`src/rtl/pipelined_cla_adder.sv`:
```
// Pipelined carry-lookahead adder/subtractor.
// Each BLOCK-bit group gets its own register stage. The group carry ripples
// from one stage to the next through registers. The unconsumed upper operand
// bits and the finished lower sum bits travel forward with the beat.
// A global stall, taken from the output handshake, freezes every stage, so
// bubbles are never squeezed out of the pipeline.
module pipelined_cla_adder #(
    parameter int WIDTH = 16,
    parameter int BLOCK = 4
) (
    input  logic             clk,
    input  logic             rst_n,
    input  logic             in_valid,
    output logic             in_ready,
    input  logic [WIDTH-1:0] a,
    input  logic [WIDTH-1:0] b,
    input  logic             c_in,
    input  logic             sub,
    output logic             out_valid,
    input  logic             out_ready,
    output logic [WIDTH-1:0] sum,
    output logic             c_out,
    output logic             overflow
);

    localparam int N = WIDTH / BLOCK;

    generate
        if (WIDTH <= 0 || BLOCK <= 0 || (WIDTH % BLOCK) != 0) begin : g_bad_width
            $error("pipelined_cla_adder: WIDTH must be a positive multiple of BLOCK");
        end
    endgenerate

    // Returns the carry into every bit of the group plus the group carry-out.
    // Each carry is written as a flat sum of products, with no ripple between bits.
    function automatic logic [BLOCK:0] group_carries(input logic [BLOCK-1:0] g,
                                                     input logic [BLOCK-1:0] p,
                                                     input logic             cin);
        logic [BLOCK:0] c;
        logic           term;
        c    = '0;
        c[0] = cin;
        for (int i = 0; i < BLOCK; i++) begin
            term = cin;
            for (int j = 0; j <= i; j++) term = term & p[j];
            c[i+1] = term;
            for (int j = 0; j <= i; j++) begin
                term = g[j];
                for (int m = j + 1; m <= i; m++) term = term & p[m];
                c[i+1] = c[i+1] | term;
            end
        end
        return c;
    endfunction

    logic             stall;
    logic             ch_valid [N];
    logic [WIDTH-1:0] ch_a     [N];
    logic [WIDTH-1:0] ch_b     [N];
    logic [WIDTH-1:0] ch_sum   [N];
    logic             ch_carry [N];

    assign stall    = out_valid & ~out_ready;
    assign in_ready = ~stall;

    // Subtraction is handled as a + ~b + ~c_in. It is folded in at the input,
    // so every stage sees a plain add.
    assign ch_valid[0] = in_valid;
    assign ch_a[0]     = a;
    assign ch_b[0]     = sub ? ~b : b;
    assign ch_carry[0] = sub ? ~c_in : c_in;
    assign ch_sum[0]   = '0;

    generate
        for (genvar k = 0; k < N; k++) begin : g_stage
            logic [BLOCK-1:0] ga, gb, gg, gp;
            logic [BLOCK:0]   gc;
            logic [WIDTH-1:0] next_sum;

            assign ga = ch_a[k][k*BLOCK +: BLOCK];
            assign gb = ch_b[k][k*BLOCK +: BLOCK];
            assign gg = ga & gb;
            assign gp = ga ^ gb;
            assign gc = group_carries(gg, gp, ch_carry[k]);

            // Merge this group's sum bits into the partial result carried by the beat
            always_comb begin
                next_sum                    = ch_sum[k];
                next_sum[k*BLOCK +: BLOCK]  = gp ^ gc[BLOCK-1:0];
            end

            if (k < N - 1) begin : g_mid
                logic             v_q;
                logic [WIDTH-1:0] a_q, b_q, sum_q;
                logic             c_q;

                // Intermediate stage register; data only loads with a valid beat
                always_ff @(posedge clk or negedge rst_n) begin
                    if (!rst_n) begin
                        v_q   <= 1'b0;
                        a_q   <= '0;
                        b_q   <= '0;
                        sum_q <= '0;
                        c_q   <= 1'b0;
                    end else if (!stall) begin
                        v_q <= ch_valid[k];
                        if (ch_valid[k]) begin
                            a_q   <= ch_a[k];
                            b_q   <= ch_b[k];
                            sum_q <= next_sum;
                            c_q   <= gc[BLOCK];
                        end
                    end
                end

                assign ch_valid[k+1] = v_q;
                assign ch_a[k+1]     = a_q;
                assign ch_b[k+1]     = b_q;
                assign ch_sum[k+1]   = sum_q;
                assign ch_carry[k+1] = c_q;
            end else begin : g_last
                // Final stage drives the registered outputs; they hold through stalls and bubbles
                always_ff @(posedge clk or negedge rst_n) begin
                    if (!rst_n) begin
                        out_valid <= 1'b0;
                        sum       <= '0;
                        c_out     <= 1'b0;
                        overflow  <= 1'b0;
                    end else if (!stall) begin
                        out_valid <= ch_valid[k];
                        if (ch_valid[k]) begin
                            sum      <= next_sum;
                            c_out    <= gc[BLOCK];
                            overflow <= gc[BLOCK] ^ gc[BLOCK-1];
                        end
                    end
                end
            end
        end
    endgenerate

endmodule

```
`config.mk`:
```
export PLATFORM = asap7
export DESIGN_NAME = pipelined_cla_adder
export DESIGN_NICKNAME = d
export VERILOG_FILES = /design/src/rtl/pipelined_cla_adder.sv
export SDC_FILE = /design/constraint.sdc
export NUM_CORES = 1
export LEC_CHECK = 0
export BUFFER_PORTS_ARGS = -buffer_cell BUFx2_ASAP7_75t_R
export CORE_ASPECT_RATIO = 0.75
export CORE_MARGIN = 2
export CORE_UTILIZATION = 30
export CORNER = BC
export CTS_BUF_LIST = BUFx4_ASAP7_75t_R BUFx8_ASAP7_75t_R BUFx16f_ASAP7_75t_R
export CTS_CLUSTER_DIAMETER = 10
export DETAILED_ROUTE_END_ITERATION = 16
export SLEW_MARGIN = 10
export SYNTH_ARGS = -nofsm -noshare
export SYNTH_HDL_FRONTEND = slang
export SYNTH_SLANG_ARGS = --single-unit
```
`constraint.sdc`:
```
# times in ps, capacitances in fF
create_clock -name clk -period 660 [get_ports clk]
set_input_delay 132 -clock clk [delete_from_list [all_inputs] [get_ports clk]]
set_output_delay 132 -clock clk [all_outputs]
set_load 5 [all_outputs]
```
---- After elaboration in Yosys (flattened, before gate mapping) ----
Cells that the tools add are included.
storage, ports and cells
  register bits after elaboration ......... 145
  input bits .............................. 38
  output and inout bits ................... 20
  logic and storage cells ................. 123
operators by class
  multiplexer cells ....................... 2
  bitwise gates (word level) .............. 98
  reduce and logical (&&, ||, !) cells .... 4
operator list
  operator             number
  1-bit bitwise AND    41
  1-bit OR             40
  4-bit XOR            8
  4-bit bitwise AND    4
  16-bit two-way mux   1
  16-bit inverter      1
  2-bit AND reduction  4
  1-bit inverter       3
  1-bit two-way mux    1
  1-bit XOR            1

---- Depth between registers and ports, before layout ----
  depth after elaboration ................. 11
  gate-level depth with buffers ........... 11
  mapped depth without buffers ............ 11

---- Worst setup path before layout ----
Ideal clock, no wire load.
  path kind ............................... in2reg
  from .................................... input port sub
  to ...................................... register g_stage[0].g_mid.sum_q[3]
  library setup time ...................... 14.8 ps
  arrival ................................. 330.6 ps
  required time ........................... 645.2 ps
  slack ................................... 314.7 ps
  stages .................................. 10
  path buffers ............................ 2
  cell sequence ........................... BUFx3 > BUFx2 > XOR2x2 > FAx1 > INVx1 > FAx1 > INVx1 > FAx1 > FAx1 > AO21x1
between the ends
  longest elaborated chain between the ends .. 9
  elaborated cells on any way between the ends .. 14
  classes of those cells .................. mux (2); bitwise (12)
RTL lines
  what                              line  source
  start, declared                   18    input logic sub,
  16-bit two-way mux                70    assign ch_b[0] = sub ? ~b : b;
  4-bit XOR                         83    assign gp = ga ^ gb;
  1-bit bitwise AND (3 in series)   45    for (int j = 0; j <= i; j++) term = term & p[j];
  1-bit OR (3 in series)            50    c[i+1] = c[i+1] | term;
  4-bit XOR *                       89    next_sum[k*BLOCK +: BLOCK] = gp ^ gc[BLOCK-1:0];
  named net g_stage[0].next_sum[3]  78    logic [WIDTH-1:0] next_sum;
  end signal, assigned              110   sum_q <= next_sum;
  end, declared                     94    logic [WIDTH-1:0] a_q, b_q, sum_q;
The timed path passes the listed nets; every way through them passes the cells marked *.
A chain may end at the register's enable or synchronous reset.

---- Final worst setup path ----
  from .................................... input port out_ready
  to ...................................... output port in_ready
between the ends
  longest elaborated chain between the ends .. 3
RTL lines
  what                             line  source
  start, declared                  20    input logic out_ready,
  1-bit inverter                   63    assign stall = out_valid & ~out_ready;
  1-bit bitwise AND                63
  1-bit inverter (no source line)  --
  end, declared                    14    output logic in_ready,
No other way between the ends.

==> qor.txt <==
Status = finished, final reports clean
Power share of the combinational group = 42.9%
Final Hold Vio Count = 0
Longest Clk Path Bufs = 2
H-tree Lvls = 3
Worst Reg-to-Reg Cells = 4
Number of setup violations in the final report = 0
First-pass GRT wire length = 2010 um
Register area = 36.77 um^2
Synth warn = 1
Clock insertion delay at the later pin of the skew report = 49 ps
DRT iter0 DRCs = 173
Synth Instances = 417
Number of port buffers = 57
Share of cells above drive strength 1 = 32.80%
Worst slew margin = 39.01%
Worst EP required = 528 ps
CP Max Fanout = 3
Max Cap Violations = 0
Footprint of the multi-input gates = 26.83 um^2
Post-CTS Setup Repair Bufs = 0
Sink Count = 97
Crit path to = in_ready
Number of remaining DRC errors = 0
Root Buffer = BUFx4
GRT overflow = 0
Via count = 4038
Layout overhead on the synthesized area = 15.62%
Startpoint types = input pin
Total GRT Usage = 4.277%
Setup ws final = 324.6 ps
Resize count post-CTS = 0
DRT Wirelength = 1233 um
Synth Area per Inst = 0.1643 um^2
Final Cycle Share = 50.82%
Power Density = 12730 nW/um^2
R2R Setup Slk = 400 ps
Worst Setup End Kind = output pin
LEAKAGE = 36.72 nW
Reg2reg start = out_valid$_DFFE_PN0N_
RSZ-0062 raised after global routing = no
Hold-fix buffers, CTS = 0
Max-slew violation count = 0
Internal = 0.0006063 W
Top-Level Pins = 58
Reg clk slew, reported paths = 20 ps
Clock share of power = 12.6%
Drt wl/cell = 1.882 um
Clk_skew = 4.186 ps
Number of synthesized register bits = 97
Most frequent cells in the layout = DFFASRHQNx1, TIEHIx1, OA21x2, AOI21x1, INVx1
CTS tree = done
Starting Density = 31.06%
Distinct cells, synth = 19
Seq pwr share = 44.5%
CTS Buf Count = 9
Largest net degree at the start of global routing = 72
Die area = 366.6 um^2
R2R Path End = g_stage[2].g_mid.sum_q[9]$_DFFE_PN0P_
Vias in the first global route = 3576
Switch Pwr = 0.0004019 W
Critical path startpoint = out_ready
Switching fraction of total power = 39.86%
Post-DP HPWL = 897.3 um
Row count = 47
Seq/Total Area, Yosys = 53.66%
Post-DRT Antenna Nets = 0
N_diodes = 0
Fillcell total = 1038
Dpl ws = 305.1 ps
Die width = 21.45 um
Area of the core = 220.7 um^2
Worst hold path type = reg2reg
Setup TNS = 0 ps
Worst vdd ir = 2.282 mV
Fmax = 2982 MHz
Least-Margin Pin Slew = 195.2 ps
Drt pass-1 iters = 2
CP Data Arrival Time = 203 ps
GPL Wtd Cong = 0.5360
Minimum clock period after layout = 335.4 ps
Die Height = 17.09 um
Critical path type = in2out
Number of vias per cell = 6.165
Nets = 610
Mapped Area = 68.53 um^2
[critical path, stage by stage]
cell and delay, ps:
BUFx2 15, NOR2x2 9, INVx1 19, BUFx2 25
[worst min-delay path by stage]
stage / startpoint / to / slack (ps) / cells past startpoint
final: g_stage[1].g_mid.b_q[12]$_DFFE_PN0P_ / g_stage[2].g_mid.b_q[12]$_DFFE_PN0P_ / 37 / 1
after global routing: g_stage[2].g_mid.sum_q[6]$_DFFE_PN0P_ / sum[6]$_DFFE_PN0P_ / 39 / 1
after floorplan: g_stage[1].g_mid.a_q[12]$_DFFE_PN0P_ / g_stage[2].g_mid.a_q[12]$_DFFE_PN0P_ / 38 / 1
after global placement: g_stage[1].g_mid.a_q[13]$_DFFE_PN0P_ / g_stage[2].g_mid.a_q[13]$_DFFE_PN0P_ / 39 / 1
after CTS: g_stage[1].g_mid.b_q[12]$_DFFE_PN0P_ / g_stage[2].g_mid.b_q[12]$_DFFE_PN0P_ / 37 / 1
after detailed placement: g_stage[1].g_mid.b_q[12]$_DFFE_PN0P_ / g_stage[2].g_mid.b_q[12]$_DFFE_PN0P_ / 39 / 1
[layout make-up]
cell class	count	area share, %
tap	94	3.460
tie	97	5.355
clock buffer	12	1.730
timing repair buffer	59	5.466
sequential	97	46.41
clock inverter	4	0.4049
inverter	60	3.312
multi-input combinational	232	33.86
[registers in the layout, summed over array words and instances (netlist names)]
signal and flops:
g_stage.g_mid.sum_q 24, overflow 1, sum 16, out_valid 1, g_stage.g_mid.c_q 3, c_out 1
g_stage.g_mid.v_q 3, g_stage.g_mid.b_q 24, g_stage.g_mid.a_q 24
[layer usage]
metal / track usage (%) / part of all wire (%) / vias up / wire (um)
M7: 0 / 0 / - / 0
M6: 0 / 0 / 0 / 0
M5: 1.041 / 2.6 / 0 / 32
M4: 2.255 / 11 / 30 / 138
M3: 6.462 / 39 / 189 / 480
M2: 11.44 / 47 / 2341 / 581
M1: - / - / 1478 / -
[synth_stat cells (all sizes together)]
| cell | instances | area share, % |
|---|---|---|
| NAND2 | 14 | 1.8 |
| NOR2 | 13 | 2.0 |
| XOR2 | 13 | 3.0 |
| AO21 | 15 | 1.9 |
| AOI21 | 67 | 11 |
| OR3 | 1 | 0.13 |
| DFFASRHQN | 97 | 54 |
| FA | 16 | 4.8 |
| XNOR2 | 5 | 1.2 |
| BUF | 27 | 3.3 |
| INV | 60 | 3.8 |
| AND2 | 9 | 1.1 |
| TIEHI | 1 | 0.064 |
| OAI21 | 1 | 0.17 |
| OA21 | 78 | 12 |
[per-stage QoR]
stage / power, W / instance area (um^2) / cells / util, % / hold slack (ps)
2_1_floorplan: 0.0008301 / 72.73 / 513 / - / 37.97
6_report: 0.001008 / 79.23 / 655 / 35.91 / 36.66
3_5_place_dp: 0.0008929 / 77.54 / 639 / 35.14 / 39.33
4_1_cts: 0.001015 / 79.23 / 655 / 35.91 / 37.10
5_1_grt: 0.001049 / 79.23 / 655 / 35.91 / 39.31
3_3_place_gp: 0.0008881 / 77.54 / 639 / 35.14 / 39.18
[cell families after synthesis]
group | Yosys count | share of synthesized area, %
DFF | 97 | 53.66
and+or+nand+nor | 37 | 5.064
other | 1 | 0.06383
adders and majority gates | 16 | 4.766
AOI/OAI and AO/OA | 161 | 25.11
buffers and inverters | 87 | 7.128
xor gates and xnor gates | 18 | 4.213
[power by group through the flow]
stage | combinational, W | clock, W | sequential [W]
floorplan | 0.000403 | 0 | 0.000427
global placement | 0.000432 | 0 | 0.000456
detailed placement | 0.000435 | 0 | 0.000458
CTS | 0.000436 | 0.000129 | 0.000450
global route | 0.000458 | 0.000134 | 0.000457
finish | 0.000432 | 0.000127 | 0.000449
Power figures use the tool's default switching activity.
